The PDK used here is ASAP7 with modified .lib files: the timing, capacitance and power values were changed, while the .lef, .gds and wire RC files are unchanged. All results below are for the modified .lib, and differ from what the original PDK gives.

--- src/rtl/trap_sequencer.sv ---
// trap_sequencer: sequences exceptions, machine interrupts and MRET around the M-mode CSR file.
// Ports: clk/reset_n (async active-low); exc_*, irq_*, mret_valid are event sources;
// current_pc, mstatus_*, mie_in, mtvec_in, mepc_in are current CSR/pipeline state; pipe_idle ends DRAIN.
// Outputs: event_ack, hold_fetch, busy, CSR write strobes + data, redirect_valid/redirect_pc/flush,
// priv (current privilege), drain_timeout (sticky).
module trap_sequencer #(
  parameter logic [1:0] RESET_PRIV  = 2'b11,
  parameter bit         VECTORED_EN = 1'b1,
  parameter int         DRAIN_MAX   = 16
) (
  input  logic        clk,
  input  logic        reset_n,
  input  logic        exc_valid,
  input  logic [4:0]  exc_cause,
  input  logic [31:0] exc_pc,
  input  logic        irq_ext,
  input  logic        irq_sw,
  input  logic        irq_timer,
  input  logic        mret_valid,
  input  logic [31:0] current_pc,
  input  logic        mstatus_mie,
  input  logic        mstatus_mpie,
  input  logic [1:0]  mstatus_mpp,
  input  logic [31:0] mie_in,
  input  logic [31:0] mtvec_in,
  input  logic [31:0] mepc_in,
  input  logic        pipe_idle,
  output logic        event_ack,
  output logic        hold_fetch,
  output logic        busy,
  output logic        csr_trap_we,
  output logic        csr_mret_we,
  output logic [31:0] mepc_wdata,
  output logic [31:0] mcause_wdata,
  output logic        mstatus_mie_wdata,
  output logic        mstatus_mpie_wdata,
  output logic [1:0]  mstatus_mpp_wdata,
  output logic        redirect_valid,
  output logic [31:0] redirect_pc,
  output logic        flush,
  output logic [1:0]  priv,
  output logic        drain_timeout
);
  localparam int CW = $clog2(DRAIN_MAX + 1);
  typedef enum logic [1:0] {IDLE, DRAIN, COMMIT, REDIRECT} state_t;
  state_t        state;
  logic [CW-1:0] cnt;
  logic          is_irq, is_mret;
  logic [4:0]    cause;
  logic [31:2]   epc;
  logic          int_ext, int_sw, int_tmr, int_req, any_ev;
  logic [4:0]    int_code;
  logic [31:0]   base, target;
  logic          unused;
  assign int_ext  = irq_ext & mie_in[11];
  assign int_sw   = irq_sw & mie_in[3];
  assign int_tmr  = irq_timer & mie_in[7];
  assign int_req  = mstatus_mie & (int_ext | int_sw | int_tmr);
  assign int_code = int_ext ? 5'd11 : int_sw ? 5'd3 : 5'd7;
  assign any_ev   = exc_valid | int_req | mret_valid;
  // state reads IDLE while reset is held, so gate the ack explicitly
  assign event_ack  = reset_n & (state == IDLE) & any_ev;
  assign busy       = state != IDLE;
  assign hold_fetch = busy;
  assign base   = {mtvec_in[31:2], 2'b00};
  assign target = is_mret ? mepc_in
                : (is_irq && VECTORED_EN && mtvec_in[1:0] == 2'b01) ? base + {25'b0, cause, 2'b00}
                : base;
  assign unused = ^{exc_pc[1:0], current_pc[1:0], mie_in[31:12], mie_in[10:8], mie_in[6:4], mie_in[2:0]};
  always_ff @(posedge clk or negedge reset_n) begin
    if (!reset_n) begin
      state              <= IDLE;
      cnt                <= '0;
      is_irq             <= 1'b0;
      is_mret            <= 1'b0;
      cause              <= '0;
      epc                <= '0;
      csr_trap_we        <= 1'b0;
      csr_mret_we        <= 1'b0;
      mepc_wdata         <= '0;
      mcause_wdata       <= '0;
      mstatus_mie_wdata  <= 1'b0;
      mstatus_mpie_wdata <= 1'b0;
      mstatus_mpp_wdata  <= 2'b00;
      redirect_valid     <= 1'b0;
      redirect_pc        <= '0;
      flush              <= 1'b0;
      priv               <= RESET_PRIV;
      drain_timeout      <= 1'b0;
    end else begin
      case (state)
        IDLE: if (any_ev) begin
          state   <= DRAIN;
          cnt     <= CW'(1);
          is_irq  <= !exc_valid && int_req;
          is_mret <= !exc_valid && !int_req;
          if (exc_valid || int_req) begin
            cause <= exc_valid ? exc_cause : int_code;
            epc   <= exc_valid ? exc_pc[31:2] : current_pc[31:2];
          end
        end
        // cnt counts DRAIN cycles including the current one
        DRAIN: if (pipe_idle || cnt == CW'(DRAIN_MAX)) begin
          state              <= COMMIT;
          drain_timeout      <= drain_timeout | !pipe_idle;
          csr_trap_we        <= !is_mret;
          csr_mret_we        <= is_mret;
          mstatus_mie_wdata  <= is_mret ? mstatus_mpie : 1'b0;
          mstatus_mpie_wdata <= is_mret ? 1'b1 : mstatus_mie;
          mstatus_mpp_wdata  <= is_mret ? 2'b00 : priv;
          if (!is_mret) begin
            mepc_wdata   <= {epc, 2'b00};
            mcause_wdata <= {is_irq, 26'b0, cause};
          end
        end else begin
          cnt <= cnt + 1'b1;
        end
        COMMIT: begin
          state          <= REDIRECT;
          csr_trap_we    <= 1'b0;
          csr_mret_we    <= 1'b0;
          redirect_valid <= 1'b1;
          flush          <= 1'b1;
          redirect_pc    <= target;
          priv           <= is_mret ? mstatus_mpp : 2'b11;
        end
        REDIRECT: begin
          state          <= IDLE;
          redirect_valid <= 1'b0;
          flush          <= 1'b0;
        end
        default: state <= IDLE;
      endcase
    end
  end
endmodule
--- config.mk ---
export PLATFORM = asap7
export DESIGN_NAME = trap_sequencer
export DESIGN_NICKNAME = d
export VERILOG_FILES = /design/src/rtl/trap_sequencer.sv
export SDC_FILE = /design/constraint.sdc
export NUM_CORES = 1
export LEC_CHECK = 0
export BUFFER_PORTS_ARGS = -buffer_cell BUFx2_ASAP7_75t_R
export CORE_MARGIN = 1.2
export CORE_UTILIZATION = 55
export CORNER = TC
export CTS_CLUSTER_DIAMETER = 15
export DETAILED_ROUTE_END_ITERATION = 6
export GPL_ROUTABILITY_DRIVEN = 0
export PLACE_DENSITY = 0.87
export SYNTH_ARGS = -nofsm -noshare
export SYNTH_HDL_FRONTEND = slang
export SYNTH_SLANG_ARGS = --single-unit
export TC_NLDM_LIB_FILES = /design/modified/asap7sc7p5t_AO_RVT_TT_nldm_211120.lib /design/modified/asap7sc7p5t_INVBUF_RVT_TT_nldm_220122.lib /design/modified/asap7sc7p5t_OA_RVT_TT_nldm_211120.lib /design/modified/asap7sc7p5t_SIMPLE_RVT_TT_nldm_211120.lib /design/modified/asap7sc7p5t_SEQ_RVT_TT_nldm_220123.lib
--- constraint.sdc ---
# times in ps, capacitances in fF
create_clock -name clk -period 1480 [get_ports clk]
set_clock_uncertainty 5 [all_clocks]
set_input_delay 222 -clock clk [delete_from_list [all_inputs] [get_ports clk]]
set_output_delay 222 -clock clk [all_outputs]
set_load 1 [all_outputs]
--- asap7_excerpts/config.mk ---
# Excerpt of asap7/config.mk
# A value set with ?= is a default, which the design's own settings replace.
export DONT_USE_CELLS          = *x1p*_ASAP7* *xp*_ASAP7*
export DONT_USE_CELLS          += SDF* ICG*
export MIN_ROUTING_LAYER       ?= M2
export MIN_CLK_ROUTING_LAYER   ?= M4
export MAX_ROUTING_LAYER       ?= M7
--- asap7_excerpts/tech.lef ---
# Excerpt of asap7/lef/asap7_tech_1x_201209.lef
LAYER M1
  TYPE ROUTING ;
  DIRECTION VERTICAL ;
  PITCH 0.036 ;
  WIDTH 0.018 ;
END M1
LAYER M2
  TYPE ROUTING ;
  DIRECTION HORIZONTAL ;
  WIDTH 0.018 ;
  PITCH 0.045 0.036 ;
END M2
LAYER M3
  TYPE ROUTING ;
  DIRECTION VERTICAL ;
  PITCH 0.036 ;
  WIDTH 0.018 ;
END M3
LAYER M4
  TYPE ROUTING ;
  DIRECTION HORIZONTAL ;
  PITCH 0.048 ;
  WIDTH 0.024 ;
END M4
LAYER M5
  TYPE ROUTING ;
  DIRECTION VERTICAL ;
  PITCH 0.048 ;
  WIDTH 0.024 ;
END M5
LAYER M6
  TYPE ROUTING ;
  DIRECTION HORIZONTAL ;
  PITCH 0.064 ;
  WIDTH 0.032 ;
END M6
LAYER M7
  TYPE ROUTING ;
  DIRECTION VERTICAL ;
  PITCH 0.064 ;
  WIDTH 0.032 ;
  TYPE ROUTING ;
  DIRECTION VERTICAL ;
END M7
# Excerpt of asap7/lef/asap7sc7p5t_28_R_1x_220121a.lef
SITE asap7sc7p5t
  CLASS CORE ;
  SIZE 0.054 BY 0.270 ;
END asap7sc7p5t
--- asap7_excerpts/setRC.tcl ---
# Excerpt of asap7/setRC.tcl
# kohm/um and fF/um, for estimates until the routed wires are extracted.
set_layer_rc -layer M2 -resistance 4.62311E-02 -capacitance 1.84542E-01
set_layer_rc -layer M3 -resistance 3.63251E-02 -capacitance 1.53955E-01
set_layer_rc -layer M4 -resistance 2.03083E-02 -capacitance 1.89434E-01
set_layer_rc -layer M5 -resistance 1.93005E-02 -capacitance 1.71593E-01
set_layer_rc -layer M6 -resistance 1.18619E-02 -capacitance 1.76146E-01
set_layer_rc -layer M7 -resistance 1.25311E-02 -capacitance 1.47030E-01
set_wire_rc -signal -resistance 3.23151E-02 -capacitance 1.73323E-01
set_wire_rc -clock -resistance 5.13971E-02 -capacitance 1.44549E-01
--- asap7_excerpts/modified/cells.lib ---
/* Modified .lib (not the original ASAP7 values) */
/* Excerpt of the modified library that the flow read. Cells: for some kinds of gate, the type with
   the most total area after synthesis of the first run. Some cells of the worst setup path after
   layout of the first run are included. Some of that path's arcs have their delay table, with only
   the index points near the path's slews and loads. Where several tables fit an arc's edges, the
   slowest sets its delay; tables that set no delay on this path are left out. Further tables are
   examples, with their first few index points only. All files have the units and conditions of the
   first. Everything else is left out. */
/* /design/modified/asap7sc7p5t_AO_RVT_TT_nldm_211120.lib (modified) */
library (asap7sc7p5t_AO_RVT_TT_nldm_211120) {
  delay_model : table_lookup;
  capacitive_load_unit (1,ff);
  leakage_power_unit : "1pW";
  time_unit : "1ps";
  voltage_unit : "1V";
  nom_voltage : 0.7;
  lu_table_template (delay_template_7x7_x1) {
    variable_1 : input_net_transition;
    variable_2 : total_output_net_capacitance;
  }
  power_lut_template (power_template_7x7_x1) {
    variable_1 : input_transition_time;
    variable_2 : total_output_net_capacitance;
  }
  cell (AO21x1_ASAP7_75t_R) {
    area : 0.08748;
    pin (Y) {
      direction : output;
      function : "(A1 * A2) + (B)";
      timing () {
        related_pin : "A2";
        timing_sense : positive_unate;
        timing_type : combinational;
        cell_fall (delay_template_7x7_x1) {
          index_1 ("5, 10, 20, 40");
          index_2 ("1.44, 2.88, 5.76");
          values ( \
            "28.0522, 34.7466, 47.0945", \
            "29.8765, 36.4378, 48.7933", \
            "33.7285, 40.4069, 52.7837", \
            "40.214, 47.1249, 59.5379" \
          );
        }
      }
    }
    pin (A1) {
      direction : input;
      capacitance : 0.45594;
      rise_capacitance : 0.45594;
      fall_capacitance : 0.448933;
    }
    pin (A2) {
      direction : input;
      capacitance : 0.467416;
      rise_capacitance : 0.467416;
      fall_capacitance : 0.46708;
    }
    pin (B) {
      direction : input;
      capacitance : 0.468004;
      rise_capacitance : 0.462898;
      fall_capacitance : 0.468004;
    }
  }
  cell (AO222x2_ASAP7_75t_R) {
    area : 0.17496;
    pin (Y) {
      direction : output;
      function : "(A1 * A2) + (B1 * B2) + (C1 * C2)";
      timing () {
        related_pin : "A2";
        timing_sense : positive_unate;
        timing_type : combinational;
        when : "(A1 * B1 * !B2 * C1 * !C2)";
        cell_fall (delay_template_7x7_x1) {
          index_1 ("10, 20");
          index_2 ("1.44, 2.88");
          values ( \
            "57.4417, 63.1391", \
            "60.3133, 65.989" \
          );
        }
      }
    }
    pin (A1) {
      direction : input;
      capacitance : 0.449326;
      rise_capacitance : 0.443426;
      fall_capacitance : 0.449326;
    }
    pin (A2) {
      direction : input;
      capacitance : 0.422026;
      rise_capacitance : 0.422021;
      fall_capacitance : 0.422026;
    }
    pin (B1) {
      direction : input;
      capacitance : 0.446406;
      rise_capacitance : 0.440966;
      fall_capacitance : 0.446406;
    }
    pin (B2) {
      direction : input;
      capacitance : 0.409218;
      rise_capacitance : 0.409218;
      fall_capacitance : 0.408185;
    }
    pin (C1) {
      direction : input;
      capacitance : 0.483098;
      rise_capacitance : 0.483098;
      fall_capacitance : 0.48236;
    }
    pin (C2) {
      direction : input;
      capacitance : 0.447545;
      rise_capacitance : 0.447545;
      fall_capacitance : 0.441649;
    }
  }
  cell (AOI21x1_ASAP7_75t_R) {
    area : 0.11664;
    leakage_power () {
      value : 72.3666;
    }
    pin (Y) {
      direction : output;
      function : "(!A1 * !B) + (!A2 * !B)";
      internal_power () {
        related_pin : "B";
        when : "(!A1 * !A2)";
        rise_power (power_template_7x7_x1) {
          index_1 ("5, 10, 20");
          index_2 ("0.36, 0.72, 1.44");
          values ( \
            "0.377949, 0.38383, 0.391006", \
            "0.369389, 0.376703, 0.38332", \
            "0.368999, 0.368908, 0.371204" \
          );
        }
      }
    }
    pin (A1) {
      direction : input;
      capacitance : 0.912266;
      rise_capacitance : 0.901041;
      fall_capacitance : 0.912266;
    }
    pin (A2) {
      direction : input;
      capacitance : 0.789897;
      rise_capacitance : 0.789897;
      fall_capacitance : 0.789221;
    }
    pin (B) {
      direction : input;
      capacitance : 0.930183;
      rise_capacitance : 0.930183;
      fall_capacitance : 0.928568;
    }
  }
}
/* /design/modified/asap7sc7p5t_INVBUF_RVT_TT_nldm_220122.lib (modified) */
library (asap7sc7p5t_INVBUF_RVT_TT_nldm_211120) {
  lu_table_template (delay_template_7x7_x1) {
    variable_1 : input_net_transition;
    variable_2 : total_output_net_capacitance;
  }
  power_lut_template (power_template_7x7_x1) {
    variable_1 : input_transition_time;
    variable_2 : total_output_net_capacitance;
  }
  cell (BUFx2_ASAP7_75t_R) {
    area : 0.0729;
    leakage_power () {
      value : 68.213;
    }
    pin (Y) {
      direction : output;
      function : "A";
      timing () {
        related_pin : "A";
        timing_sense : positive_unate;
        timing_type : combinational;
        cell_fall (delay_template_7x7_x1) {
          index_1 ("5, 10, 20");
          index_2 ("1.44, 2.88");
          values ( \
            "18.6537, 21.7329", \
            "20.3558, 23.4569", \
            "24.0726, 27.0873" \
          );
        }
      }
    }
    pin (A) {
      direction : input;
      capacitance : 0.507565;
      rise_capacitance : 0.507565;
      fall_capacitance : 0.507518;
    }
  }
  cell (INVx1_ASAP7_75t_R) {
    area : 0.04374;
    leakage_power () {
      value : 17.9056;
    }
    pin (Y) {
      direction : output;
      function : "!A";
      timing () {
        related_pin : "A";
        timing_sense : negative_unate;
        timing_type : combinational;
        cell_fall (delay_template_7x7_x1) {
          index_1 ("40, 80");
          index_2 ("0.72, 1.44, 2.88");
          values ( \
            "19.5054, 26.1992, 36.1373", \
            "25.5155, 34.8653, 48.799" \
          );
        }
      }
      internal_power () {
        related_pin : "A";
        rise_power (power_template_7x7_x1) {
          index_1 ("5, 10");
          index_2 ("0.72, 1.44, 2.88");
          values ( \
            "0.150754, 0.154699, 0.157363", \
            "0.144134, 0.147855, 0.148995" \
          );
        }
      }
    }
    pin (A) {
      direction : input;
      capacitance : 0.638526;
      rise_capacitance : 0.638526;
      fall_capacitance : 0.638236;
    }
  }
}
/* /design/modified/asap7sc7p5t_OA_RVT_TT_nldm_211120.lib (modified) */
library (asap7sc7p5t_OA_RVT_TT_nldm_211120) {
  lu_table_template (delay_template_7x7_x1) {
    variable_1 : input_net_transition;
    variable_2 : total_output_net_capacitance;
  }
  cell (OA21x2_ASAP7_75t_R) {
    area : 0.10206;
    leakage_power () {
      value : 96.0239;
    }
    pin (Y) {
      direction : output;
      function : "(A1 * B) + (A2 * B)";
      timing () {
        related_pin : "A1";
        timing_sense : positive_unate;
        timing_type : combinational;
        cell_rise (delay_template_7x7_x1) {
          index_1 ("5, 10");
          index_2 ("1.44, 2.88, 5.76");
          values ( \
            "32.6041, 38.3047, 48.199", \
            "34.955, 40.6517, 50.5337" \
          );
        }
      }
    }
    pin (A1) {
      direction : input;
      capacitance : 0.499216;
      rise_capacitance : 0.49243;
      fall_capacitance : 0.499216;
    }
    pin (A2) {
      direction : input;
      capacitance : 0.526402;
      rise_capacitance : 0.525532;
      fall_capacitance : 0.526402;
    }
    pin (B) {
      direction : input;
      capacitance : 0.515389;
      rise_capacitance : 0.515389;
      fall_capacitance : 0.5086;
    }
  }
}
/* /design/modified/asap7sc7p5t_SIMPLE_RVT_TT_nldm_211120.lib (modified) */
library (asap7sc7p5t_SIMPLE_RVT_TT_nldm_211120) {
  lu_table_template (delay_template_7x7_x1) {
    variable_1 : input_net_transition;
    variable_2 : total_output_net_capacitance;
  }
  cell (AND2x2_ASAP7_75t_R) {
    area : 0.08748;
    pin (Y) {
      direction : output;
      function : "(A * B)";
      timing () {
        related_pin : "B";
        timing_sense : positive_unate;
        timing_type : combinational;
        cell_fall (delay_template_7x7_x1) {
          index_1 ("20, 40, 80");
          index_2 ("1.44, 2.88, 5.76");
          values ( \
            "32.9029, 37.0763, 44.2442", \
            "41.624, 45.9423, 53.0881", \
            "53.9077, 58.5081, 66.0664" \
          );
        }
      }
    }
    pin (A) {
      direction : input;
      capacitance : 0.488159;
      rise_capacitance : 0.488159;
      fall_capacitance : 0.474804;
    }
    pin (B) {
      direction : input;
      capacitance : 0.531585;
      rise_capacitance : 0.531285;
      fall_capacitance : 0.531585;
    }
  }
  cell (AND3x1_ASAP7_75t_R) {
    area : 0.08748;
    leakage_power () {
      value : 68.5168;
    }
    pin (Y) {
      direction : output;
      function : "(A * B * C)";
    }
    pin (A) {
      direction : input;
      capacitance : 0.595653;
      rise_capacitance : 0.594993;
      fall_capacitance : 0.595653;
    }
    pin (B) {
      direction : input;
      capacitance : 0.558545;
      rise_capacitance : 0.558545;
      fall_capacitance : 0.546512;
    }
    pin (C) {
      direction : input;
      capacitance : 0.557813;
      rise_capacitance : 0.557813;
      fall_capacitance : 0.54467;
    }
  }
  cell (MAJx2_ASAP7_75t_R) {
    area : 0.13122;
    leakage_power () {
      value : 151.414;
    }
    pin (Y) {
      direction : output;
      function : "(A * B) + (A * C) + (B * C)";
      timing () {
        related_pin : "A";
        timing_sense : positive_unate;
        timing_type : combinational;
        cell_rise (delay_template_7x7_x1) {
          index_1 ("5, 10, 20");
          index_2 ("1.44, 2.88");
          values ( \
            "22.2426, 26.1895", \
            "23.7567, 27.6958", \
            "27.0768, 31.0005" \
          );
        }
      }
    }
    pin (A) {
      direction : input;
      capacitance : 0.496023;
      rise_capacitance : 0.495721;
      fall_capacitance : 0.496023;
    }
    pin (B) {
      direction : input;
      capacitance : 0.935999;
      rise_capacitance : 0.928579;
      fall_capacitance : 0.935999;
    }
    pin (C) {
      direction : input;
      capacitance : 0.795978;
      rise_capacitance : 0.795978;
      fall_capacitance : 0.795288;
    }
  }
  cell (NAND2x1_ASAP7_75t_R) {
    area : 0.08748;
    leakage_power () {
      value : 37.4066;
    }
    pin (Y) {
      direction : output;
      function : "(!A) + (!B)";
      timing () {
        related_pin : "A";
        timing_sense : negative_unate;
        timing_type : combinational;
        cell_rise (delay_template_7x7_x1) {
          index_1 ("5, 10, 20");
          index_2 ("0.72, 1.44");
          values ( \
            "11.9337, 15.3425", \
            "13.9064, 17.4271", \
            "18.1133, 21.5677" \
          );
        }
      }
    }
    pin (A) {
      direction : input;
      capacitance : 1.17832;
      rise_capacitance : 1.17832;
      fall_capacitance : 1.13523;
    }
    pin (B) {
      direction : input;
      capacitance : 1.17849;
      rise_capacitance : 1.17672;
      fall_capacitance : 1.17849;
    }
  }
  cell (NOR2x1_ASAP7_75t_R) {
    area : 0.08748;
    leakage_power () {
      value : 32.8251;
    }
    pin (Y) {
      direction : output;
      function : "(!A * !B)";
      timing () {
        related_pin : "B";
        timing_sense : negative_unate;
        timing_type : combinational;
        cell_rise (delay_template_7x7_x1) {
          index_1 ("20, 40, 80");
          index_2 ("0.72, 1.44, 2.88");
          values ( \
            "12.2779, 15.8252, 21.623", \
            "15.6756, 20.4139, 27.8606", \
            "19.9003, 26.358, 36.3008" \
          );
        }
      }
    }
    pin (A) {
      direction : input;
      capacitance : 0.811102;
      rise_capacitance : 0.780632;
      fall_capacitance : 0.811102;
    }
    pin (B) {
      direction : input;
      capacitance : 0.823916;
      rise_capacitance : 0.823916;
      fall_capacitance : 0.821915;
    }
  }
  cell (OR2x2_ASAP7_75t_R) {
    area : 0.08748;
    pin (Y) {
      direction : output;
      function : "(A) + (B)";
      timing () {
        related_pin : "B";
        timing_sense : positive_unate;
        timing_type : combinational;
        cell_rise (delay_template_7x7_x1) {
          index_1 ("20, 40");
          index_2 ("2.88, 5.76");
          values ( \
            "42.8656, 52.7471", \
            "52.0694, 62.0521" \
          );
        }
      }
    }
    pin (A) {
      direction : input;
      capacitance : 0.476314;
      rise_capacitance : 0.465731;
      fall_capacitance : 0.476314;
    }
    pin (B) {
      direction : input;
      capacitance : 0.489518;
      rise_capacitance : 0.489518;
      fall_capacitance : 0.488385;
    }
  }
  cell (OR3x1_ASAP7_75t_R) {
    area : 0.08748;
    leakage_power () {
      value : 41.4903;
    }
    pin (Y) {
      direction : output;
      function : "(A) + (B) + (C)";
    }
    pin (A) {
      direction : input;
      capacitance : 0.556018;
      rise_capacitance : 0.556018;
      fall_capacitance : 0.554047;
    }
    pin (B) {
      direction : input;
      capacitance : 0.519878;
      rise_capacitance : 0.509238;
      fall_capacitance : 0.519878;
    }
    pin (C) {
      direction : input;
      capacitance : 0.520147;
      rise_capacitance : 0.508515;
      fall_capacitance : 0.520147;
    }
  }
  cell (TIEHIx1_ASAP7_75t_R) {
    area : 0.04374;
    leakage_power () {
      value : 0.42088;
    }
    pin (H) {
      direction : output;
      function : "1";
    }
  }
  cell (XOR2x2_ASAP7_75t_R) {
    area : 0.16038;
    leakage_power () {
      value : 117.255;
    }
    pin (Y) {
      direction : output;
      function : "(A * !B) + (!A * B)";
      timing () {
        related_pin : "A";
        timing_sense : positive_unate;
        timing_type : combinational;
        when : "!B";
        cell_rise (delay_template_7x7_x1) {
          index_1 ("5, 10");
          index_2 ("1.44, 2.88, 5.76");
          values ( \
            "31.8043, 37.1982, 46.4424", \
            "33.4698, 38.86, 48.1041" \
          );
        }
      }
    }
    pin (A) {
      direction : input;
      capacitance : 1.05896;
      rise_capacitance : 0.965019;
      fall_capacitance : 1.05896;
    }
    pin (B) {
      direction : input;
      capacitance : 1.11784;
      rise_capacitance : 1.11784;
      fall_capacitance : 1.10899;
    }
  }
}
/* /design/modified/asap7sc7p5t_SEQ_RVT_TT_nldm_220123.lib (modified) */
library (asap7sc7p5t_SEQ_RVT_TT_nldm_220123) {
  lu_table_template (delay_template_7x7) {
    variable_1 : input_net_transition;
    variable_2 : total_output_net_capacitance;
  }
  power_lut_template (passive_power_template_7x1) {
    variable_1 : input_transition_time;
  }
  cell (DFFASRHQNx1_ASAP7_75t_R) {
    area : 0.37908;
    leakage_power () {
      value : 210.645;
    }
    pin (QN) {
      direction : output;
      function : "IQN";
      timing () {
        related_pin : "CLK";
        timing_sense : non_unate;
        timing_type : rising_edge;
        cell_rise (delay_template_7x7) {
          index_1 ("5, 10");
          index_2 ("0.72, 1.44, 2.88");
          values ( \
            "95.9048, 105.604, 121.553", \
            "99.13, 108.826, 124.786" \
          );
        }
      }
    }
    pin (CLK) {
      direction : input;
      capacitance : 0.398093;
      rise_capacitance : 0.398093;
      fall_capacitance : 0.396543;
      internal_power () {
        when : "(!D * !RESETN * !SETN * !QN)";
        rise_power (passive_power_template_7x1) {
          index_1 ("5, 10, 20");
          values ( \
            "0.237642, 0.235056, 0.230713" \
          );
        }
      }
    }
    pin (D) {
      direction : input;
      capacitance : 0.483044;
      rise_capacitance : 0.483044;
      fall_capacitance : 0.480529;
    }
    pin (RESETN) {
      direction : input;
      capacitance : 0.636219;
      rise_capacitance : 0.636219;
      fall_capacitance : 0.634099;
    }
    pin (SETN) {
      direction : input;
      capacitance : 0.928327;
      rise_capacitance : 0.926426;
      fall_capacitance : 0.928327;
    }
    ff (IQN,IQNN) {
      clear : "!SETN";
      clocked_on : "CLK";
      next_state : "!D";
      preset : "!RESETN";
    }
  }
}
(results with the modified .lib)
# Use of the excerpt's cells after synthesis of the first run
# synth_cell_usage
cell	n	total_area_um2
DFFASRHQNx1	122	46.248
AOI21x1	63	7.348
INVx1	148	6.474
BUFx2	76	5.540
OA21x2	52	5.307
AND3x1	56	4.899
NAND2x1	47	4.112
AO21x1	43	3.762
OR3x1	25	2.187
XOR2x2	12	1.925
AND2x2	18	1.575
OR2x2	4	0.350
MAJx2	2	0.262
AO222x2	1	0.175
NOR2x1	1	0.087
TIEHIx1	1	0.044
types not in the excerpt (19)	113	14.172
all cells	784	104.466

# Slew, load and delay along the final worst setup path of the first run
# Loads are pin plus wire capacitance. Wire resistance can move a delay away from a plain table lookup.
# layout_path_start
kind	input -> output
port_arrival_ps	222.0
# layout_arcs
cell	arc	edges	input_wire_delay_ps	input_transition_ps	load_fF	arc_delay_ps	t_out_ps
BUFx2	A to Y	fall to fall	0.1	0.4	1.60	17.4	239.5
AO222x2	A2 to Y	fall to fall	0.1	10.3	1.24	56.7	296.3
AO21x1	A2 to Y	fall to fall	0.1	18.9	4.00	44.5	340.8
NOR2x1	B to Y	fall to rise	0.7	42.0	1.24	19.4	360.9
OR2x2	B to Y	rise to rise	0.1	23.5	5.10	51.6	412.6
INVx1	A to Y	rise to fall	0.8	45.4	1.27	25.7	439.1
AND2x2	B to Y	fall to fall	0.1	28.3	0.71	34.4	473.5
BUFx2	A to Y	fall to fall	0.1	17.5	1.62	23.5	497.0
# layout_path_end
arrival_time_ps	497.2
required_ps	1253.0
setup_slack_ps	755.8

(results with the modified .lib)
==> flow_summary_export.csv, run 1 <==
group,metric,value,unit
logic_synthesis,yosysSeqAreaShare,44.27,%
logic_synthesis,synth_cell_type_count,35,
sta,fmax,1381,MHz
grt,overflow,0,
logic_synthesis,synthFlopType,"DFFASRHQNx1",
cts,h-tree-depth,4,
logic_synthesis,syn_area,104.5,µm²
cells_and_area,nFillCells,1003,
critical_path,path_max_fanout,6,
pwr,seqPwrFrac,34.2,%
grt,grt_max_degree,79,
pwr,power_leakage,51.35,nW
status,outcome,"complete, no violations",
pwr,vdd.ir_drop.worst,1.190,mV
detailed_routing,final_antenna_net_count,0,
critical_path,crit-reg2reg-launch,"is_mret$_DFFE_PN0P_",
cts,hold_buffers,0,
grt,grt_pass1_wl,3.837,mm
critical_path,crit_required,1253,ps
logic_synthesis,async_flop_share,100.0,%
cells_and_area,drive_above_1_share,36.95,%
detailed_routing,drc,0,
sta,rsz0062_at_grt,"false",
floorplanning,die_y,16.18,µm
critical_path,worst_setup_path_end_kind,"output port",
pwr,combPwrFrac,47.2,%
floorplanning,coreArea,185.2,µm²
detailed_routing,post_drt_via_cell_ratio,6.828,
critical_path,r2r_cells,5,
cts,clk_pin_slew,14,ps
placement,io_buffers,225,
cts,cts_setup_buffers,0,
detailed_routing,via_count,8296,
hold_path,worstHoldStart,"epc[4]$_DFFE_PN0P_",
sta,tns,0,ps
hold_path,hold_depth,1,
placement,place_area,124.9,µm²
floorplanning,die_w,16.18,µm
pwr,power.density,3925,nW/µm²
critical_path,reg2reg_slack,813,ps
cells_and_area,nets,1280,
sta,tightest_slew,242.1,ps
grt,grt_pass1_vias,7697,
floorplanning,dieArea,261.8,µm²
cts,cts-resized-gates,0,
logic_synthesis,yosys_register_bits,122,
cells_and_area,antennaDiodeCount,0,
floorplanning,start_util,56.42,%
cells_and_area,final_cells,1215,
cells_and_area,finalInstanceArea,129.5,µm²
sta,maxSlewHeadroom,24.34,%
placement,hpwl,1.864,mm
detailed_routing,firstDrtPassIters,4,
cts,clockRootBuffer,"BUFx4",
sta,fin_crit_sh,48.93,%
cts,cts_sinks,122,
critical_path,critPathLaunchType,"input pin",
floorplanning,rows,50,
cts,cts_buffer_depth,2,
detailed_routing,wl,2.475,mm
hold_path,holdPathEnd,"epc[4]$_DFFE_PN0P_",
critical_path,path_class,"in2out",
sta,layout_min_cycle_time,724.2,ps
pwr,internal_power,331.0,µW
sta,finalSetupViolations,0,
cts,clkLatencyLatePin,83,ps
detailed_routing,wl_m4,398,µm
critical_path,r2r-end,"redirect_pc[21]$_DFFE_PN0P_",
cells_and_area,area_growth,24.00,%
detailed_routing,drt_iter0_markers,234,
pwr,p_sw_share,34.90,%
pwr,clockPowerShare,18.5,%
hold_path,hp-class,"reg2reg",
logic_synthesis,synth-warning-count,1,
sta,drv_slew,0,
detailed_routing,routedWlPerCell,2.037,µm
pwr,switchingPower,177.5,µW
logic_synthesis,synth_area_per_cell,0.1332,µm²
placement,placedCellCount,1183,
logic_synthesis,syn_inst,784,
detailed_routing,wl_m3,1.122,mm
job,drv_cap,0,
critical_path,cp_data_arrival_time,497,ps
grt,grt_use_total,11.36,%
cts,cts_tree,"built",
detailed_routing,wl_m2,751,µm
floorplanning,ios,287,
cts,cts_made_buffers,17,
sta,finalHoldViolations,0,
placed cells by master, fill, tap and decap left out, drive strengths merged, types with 28 or more instances in the layout:
cell       count
AOI21         63
TIELO         28
DFFASRHQN    122
AND3          56
BUF          248
OA21          52
INV          164
AO21          44
NAND2         47
OA211         38
TIEHI        122
critical path: stages:
cell and delay (ps):
BUFx2 17, AO222x2 57, AO21x1 44, NOR2x1 19, OR2x2 52, INVx1 26
AND2x2 34, BUFx2 23
layout make-up:
class	instances	area, µm²	area share, %
inverters	149	6.561	5.065
multi-input cells	431	45.65	35.24
repair buffers	231	16.94	13.08
flip-flops and latches	122	46.25	35.70
clock inverters	15	1.298	1.002
tie cells	150	6.561	5.065
well taps	100	2.916	2.251
clock buffers	17	3.368	2.600
through the flow:
stage / power, mW / hold WS (ps) / setup slack, ps / util, %
2_1_floorplan: 0.3635 / 93.10 / 826.0 / -
3_3_place_gp: 0.4115 / 96.02 / 759.1 / 67.44
3_5_place_dp: 0.4160 / 96.90 / 754.9 / 67.44
4_1_cts: 0.5098 / 96.22 / 757.6 / 69.96
5_1_grt: 0.5277 / 97.66 / 744.9 / 69.96
6_report: 0.5085 / 95.22 / 755.8 / 69.96
kinds of logic (layout without fill, tap and decap cells):
group	count (synthesis)	in the layout	synth area share, %
buffers and inverters	229	412	11.95
other	2	150	0.08374
and+or+nand+nor	181	181	15.69
AOI/OAI and AO/OA	225	225	24.19
DFF	122	122	44.27
adders and majority gates	3	3	0.4466
xor gates and xnor gates	22	22	3.378
layer usage:
metal | vias to the layer above | part of all wire [%] | GRT usage [%]
M1 | 3060 | - | -
M2 | 4312 | 30 | 23.38
M3 | 759 | 45 | 21.28
M4 | 165 | 16 | 5.851
M5 | 0 | 8.2 | 5.944
M6 | 0 | 0 | 0
M7 | - | 0 | 0
registers in the layout, indices dropped and copies added (netlist names):
register and count:
priv 2, state 2, flush 1, csr_mret_we 1
drain_timeout 1, mstatus_mpp_wdata 2, csr_trap_we 1, is_irq 1
cnt 5, epc 30, mstatus_mpie_wdata 1, redirect_pc 32
mcause_wdata 6, is_mret 1, mstatus_mie_wdata 1, mepc_wdata 30
cause 5
power by group through the flow:
stage	combinational [mW]	clock (mW)	sequential [mW]
after floorplan	0.192	0	0.172
after CTS	0.241	0.0946	0.174
final	0.240	0.0942	0.174
after global placement	0.237	0	0.175
after global routing	0.253	0.0979	0.177
after detailed placement	0.240	0	0.176
cell usage after synthesis, types with 2 or more instances:
master / instances / share of area, %
NAND2x1: 47 / 3.9
AO221x1: 4 / 0.56
BUFx3: 3 / 0.25
OR2x2: 4 / 0.33
AO21x1: 43 / 3.6
XNOR2x2: 10 / 1.5
AOI21x1: 63 / 7.0
BUFx2: 76 / 5.3
AND5x1: 7 / 0.78
AO31x2: 6 / 1.3
OR4x1: 6 / 0.59
INVx1: 148 / 6.2
AO32x1: 5 / 0.56
OA21x2: 52 / 5.1
AND4x1: 15 / 1.5
OA211x2: 38 / 4.2
XOR2x2: 12 / 1.8
AND2x2: 18 / 1.5
OR3x1: 25 / 2.1
DFFASRHQNx1: 122 / 44
AND3x1: 56 / 4.7
OAI21x1: 7 / 0.78
AO22x1: 4 / 0.50
MAJx2: 2 / 0.25
how the worst max path moves through the flow:
stage	start	to	slack, ps	cells past startpoint
floorplan	mie_in[11]	event_ack	826	6
global placement	mtvec_in[2]	redirect_pc[25]$_DFFE_PN0P_	759	10
detailed placement	mtvec_in[2]	redirect_pc[20]$_DFFE_PN0P_	755	10
CTS	mie_in[11]	event_ack	758	8
global route	mie_in[11]	event_ack	745	8
finish	mie_in[11]	event_ack	756	8
Note: power is estimated with default switching activity, not from simulation.
==> run 2: changes to the inputs <==
- CORE_UTILIZATION: 55 -> 47
- PLACE_DENSITY: 0.87 -> 0.79
- clock period: 1480 -> 650 ps (I/O delays scaled with it)
(results with the modified .lib)
==> flow_summary_export.csv, run 2 (synthesis gave the netlist of run 1 again) <==
group,metric,value,unit
detailed_routing,routedWlPerCell,2.044,µm
grt,grt_use_total,10.02,%
pwr,vdd.ir_drop.worst,3.197,mV
pwr,power_leakage,52.12,nW
floorplanning,coreArea,216.5,µm²
critical_path,critPathLaunchType,"flop",
grt,grt_pass1_vias,7619,
cells_and_area,nets,1288,
detailed_routing,via_count,8231,
floorplanning,start_util,48.25,%
cells_and_area,final_common_cell,"BUFx2",
detailed_routing,firstDrtPassIters,4,
sta,drv_slew,0,
cells_and_area,antennaDiodeCount,0,
cts,cts-resized-gates,0,
cts,cts_setup_buffers,0,
critical_path,crit_required,692,ps
grt,overflow,0,
floorplanning,die_y,17.31,µm
cells_and_area,largestRegisters,"redirect_pc: 32 flops, epc: 30 flops, mepc_wdata: 30 flops",
cts,cts_made_buffers,17,
cts,clk_pin_slew,14,ps
cells_and_area,area_growth,25.11,%
sta,tns,0,ps
detailed_routing,drc,0,
hold_path,hp-class,"in2async",
critical_path,path_max_fanout,15,
pwr,power.density,8924,nW/µm²
grt,grt_max_degree,93,
sta,fin_crit_sh,92.67,%
cells_and_area,largest-register,"redirect_pc",
critical_path,cp_data_arrival_time,645,ps
sta,finalHoldViolations,0,
floorplanning,dieArea,299.6,µm²
detailed_routing,post_drt_via_cell_ratio,6.686,
placement,hpwl,1.919,mm
cells_and_area,largest_reg_flops,32,
detailed_routing,wl,2.516,mm
status,outcome,"complete, no violations",
sta,maxSlewHeadroom,36.27,%
cells_and_area,seq_area,46.25,µm²
cells_and_area,final_cells,1231,
sta,fmax,1660,MHz
sta,finalSetupViolations,0,
cells_and_area,multiInputGateArea,45.65,µm²
cts,h-tree-depth,4,
sta,tightest_slew,203.9,ps
floorplanning,die_w,17.31,µm
grt,grt_pass1_wl,3.849,mm
cts,clockRootBuffer,"BUFx4",
detailed_routing,final_antenna_net_count,0,
placement,placedCellCount,1198,
floorplanning,rows,54,
placement,io_buffers,225,
cts,cts_tree,"built",
detailed_routing,drt_iter0_markers,248,
sta,layout_min_cycle_time,602.3,ps
cells_and_area,drive_above_1_share,37.40,%
cts,clkLatencyLatePin,82,ps
critical_path,worst_setup_path_end_kind,"flop",
critical_path,startpoint,"cause[0]$_DFFE_PN0P_",
cts,cts_sinks,122,
floorplanning,ios,287,
cells_and_area,nFillCells,1178,
critical_path,crit-reg2reg-launch,"cause[0]$_DFFE_PN0P_",
cells_and_area,final_cell_mix,"BUFx2, INVx1, DFFASRHQNx1, TIEHIx1, AOI21x1",
sta,rsz0062_at_grt,"false",
cts,cts_buffer_depth,2,
critical_path,path_class,"reg2reg",
job,drv_cap,0,
run 2: worst max-delay path, cell delays in order (launching register included):
cell and delay (ps):
DFFASRHQNx1 107, INVx1 42, AND2x2 47, FAx1 31, INVx1 24, MAJx2 34, OA21x2 40, OA211x2 73
BUFx3 44, AND4x1 37, XOR2x2 49, OA21x2 32
run 2: stage by stage:
step           setup WS, ps  hold WS [ps]  util, %  area, µm²  total power [mW]
5_1_grt               29.61        0.4333    60.36      130.7             1.211
2_1_floorplan         88.43         42.63        -      110.9            0.8276
3_5_place_dp          46.05         80.71    58.12      125.8            0.9543
6_report              47.66         2.694    60.36      130.7             1.166
4_1_cts               47.81         4.460    60.36      130.7             1.173
3_3_place_gp          55.23         80.51    58.12      125.8            0.9451
run 2: final cells by class:
class	count	share of cell area, %
well taps	108	2.410
tie cells	150	5.020
multi-input cells	431	34.93
inverters	149	5.020
flip-flops and latches	122	35.39
clock buffers	18	2.711
clock inverters	14	0.9482
repair buffers	239	13.58
run 2: worst paths after layout:
check,endpoint,slack [ps],cells after the start
worst max-delay path,redirect_pc[24]$_DFFE_PN0P_,48,11
worst min-delay path,redirect_pc[3]$_DFFE_PN0P_,3,2
worst max register to register,redirect_pc[24]$_DFFE_PN0P_,48,11
worst min register to register,epc[18]$_DFFE_PN0P_,95,1
max in group asynchronous,priv[1]$_DFFE_PN1P_,414,3
min in group clk,drain_timeout$_DFFE_PN0P_,16,2
run 2: where the power goes:
part	leakage [nW]	total [mW]	internal, mW	switching, mW
logic	32.6	0.550	0.303	0.248
clock network	3.15	0.220	0.122	0.0976
registers	16.4	0.397	0.336	0.0607
run 2: per-layer routing:
layer | vias to the layer above | track usage [%] | wire length (µm)
M7 | - | 0 | 0
M6 | 0 | 0 | 0
M5 | 0 | 5.304 | 200
M4 | 167 | 4.888 | 349
M3 | 653 | 18.50 | 1148
M2 | 4335 | 21.05 | 818
M1 | 3076 | - | -
run 2: what timing repair did:
item                       4_1_cts  5_1_grt
hold buffers                     1        0
setup endpoints to repair        0        0
hold endpoints to repair        30        0
==> run 3: changes to the inputs <==
- BUFFER_PORTS_ARGS: -buffer_cell BUFx2_ASAP7_75t_R -> -buffer_cell BUFx4_ASAP7_75t_R
- CORE_MARGIN: 1.2 -> 1
(results with the modified .lib)
==> flow_summary_export.csv, run 3 (synthesis gave the netlist of run 1 again) <==
group,metric,value,unit
grt,m3_usage,19.63,%
grt,m4_usage,5.340,%
cts,clockRootBuffer,"BUFx4",
cells_and_area,nets,1288,
critical_path,worst_setup_path_end_kind,"output port",
cells_and_area,largest_reg_flops,32,
hold_path,hp-class,"in2async",
critical_path,cp_data_arrival_time,481,ps
cts,clk_pin_slew,15,ps
critical_path,crit-reg2reg-launch,"cause[0]$_DFFE_PN0P_",
cts,cts-resized-gates,0,
cells_and_area,area_growth,31.46,%
cts,clkLatencyLatePin,83,ps
detailed_routing,firstDrtPassIters,4,
critical_path,critPathLaunchType,"flop",
sta,maxSlewHeadroom,23.26,%
detailed_routing,drt_iter0_markers,216,
status,outcome,"complete, no violations",
job,drv_cap,0,
cells_and_area,final_cells,1231,
floorplanning,die_w,16.91,µm
grt,grt_pass1_vias,7624,
grt,top_usage_layer,"M2",
sta,drv_slew,0,
grt,grt_max_degree,84,
placement,placedCellCount,1198,
sta,tightest_slew,245.6,ps
detailed_routing,post_drt_via_cell_ratio,6.698,
cts,cts_made_buffers,17,
floorplanning,coreArea,216.5,µm²
detailed_routing,final_antenna_net_count,0,
cells_and_area,finalInstanceArea,137.3,µm²
sta,finalHoldViolations,0,
cells_and_area,final_cell_mix,"BUFx4, INVx1, DFFASRHQNx1, TIEHIx1, AOI21x1",
floorplanning,start_util,48.25,%
critical_path,path_max_fanout,8,
critical_path,startpoint,"state[0]$_DFFE_PN0P_",
cts,cts_buffer_depth,2,
cells_and_area,antennaDiodeCount,0,
pwr,vdd.ir_drop.worst,3.164,mV
cells_and_area,drive_above_1_share,37.40,%
floorplanning,dieArea,285.9,µm²
cts,cts_tree,"built",
cells_and_area,largestRegisters,"redirect_pc: 32 flops, epc: 30 flops, mepc_wdata: 30 flops",
cells_and_area,largest-register,"redirect_pc",
grt,overflow,0,
floorplanning,die_y,16.91,µm
sta,rsz0062_at_grt,"false",
grt,use_m2,23.17,%
placement,io_buffers,225,
sta,fin_crit_sh,89.82,%
detailed_routing,routedWlPerCell,2.035,µm
critical_path,path_class,"reg2out",
cts,cts_sinks,122,
sta,tns,0,ps
sta,fmax,1713,MHz
pwr,power.density,8867,nW/µm²
cts,cts_setup_buffers,0,
floorplanning,rows,54,
detailed_routing,wl,2.505,mm
cts,h-tree-depth,4,
sta,hold_slack,7.211,ps
cells_and_area,final_common_cell,"BUFx4",
detailed_routing,drc,0,
detailed_routing,via_count,8245,
grt,grt_pass1_wl,3.855,mm
pwr,power_leakage,58.10,nW
sta,layout_min_cycle_time,583.8,ps
floorplanning,ios,287,
placement,place_area,132.3,µm²
sta,finalSetupViolations,0,
placement,hpwl,1.899,mm
critical_path,crit_required,548,ps
grt,grt_use_total,10.65,%
## run 3: changes by cell type in the layout (fill, tap and decap cells not counted), sizes merged
cell | before | now
BUF | 257 | 256
CKINVDC | 0 | 1
## run 3: final timing paths
check	slack [ps]	cells after the start	to
worst max-delay path	66	6	event_ack
worst min-delay path	7	2	redirect_pc[13]$_DFFE_PN0P_
worst max register to register	77	10	redirect_pc[25]$_DFFE_PN0P_
worst min register to register	95	1	epc[29]$_DFFE_PN0P_
max in group asynchronous	367	3	priv[0]$_DFFE_PN1P_
min in group clk	20	2	drain_timeout$_DFFE_PN0P_
## run 3: worst max-delay path, stage by stage, from the launching register on
cell,delay (ps)
DFFASRHQNx1,145
AND2x2,69
INVx1,33
OR2x2,62
INVx1,28
AND2x2,35
BUFx4,27
## run 3: layout make-up
class                           instances  area [µm²]
Clock buffer                           17       3.368
Clock inverter                         15       1.618
Fill cell                            1192       79.18
Inverter                              149       6.561
Multi-Input combinational cell        431       45.65
Sequential cell                       122       46.25
Tap cell                              108       3.149
Tie cell                              150       6.561
Timing Repair Buffer                  239       24.17
## run 3: repair_timing
item / 4_1_cts / 5_1_grt
endpoints found under the hold margin: 20 / 0
hold buffers: 1 / 0
setup endpoints to repair: 0 / 0
## run 3: per-stage QoR
step	utilization (%)	worst slack (ps)	total power, mW
6_report	63.43	66.15	1.218
4_1_cts	63.43	63.30	1.222
3_3_place_gp	61.09	81.14	0.9943
5_1_grt	63.43	45.63	1.262
2_1_floorplan	-	88.43	0.8276
3_5_place_dp	61.09	77.55	1.002
## run 3: metal layers
metal / vias up / routed length [µm] / share of wire (%)
M3: 625 / 1155 / 46
M4: 142 / 381 / 15
M2: 4400 / 807 / 32
M6: 0 / 0 / 0
M1: 3076 / - / -
M5: 2 / 160 / 6.4
M7: - / 0 / 0
## run 3: where the power goes
part	total (mW)	internal, mW	switching [mW]
clock network	0.220	0.119	0.101
logic	0.601	0.352	0.249
registers	0.396	0.336	0.0601
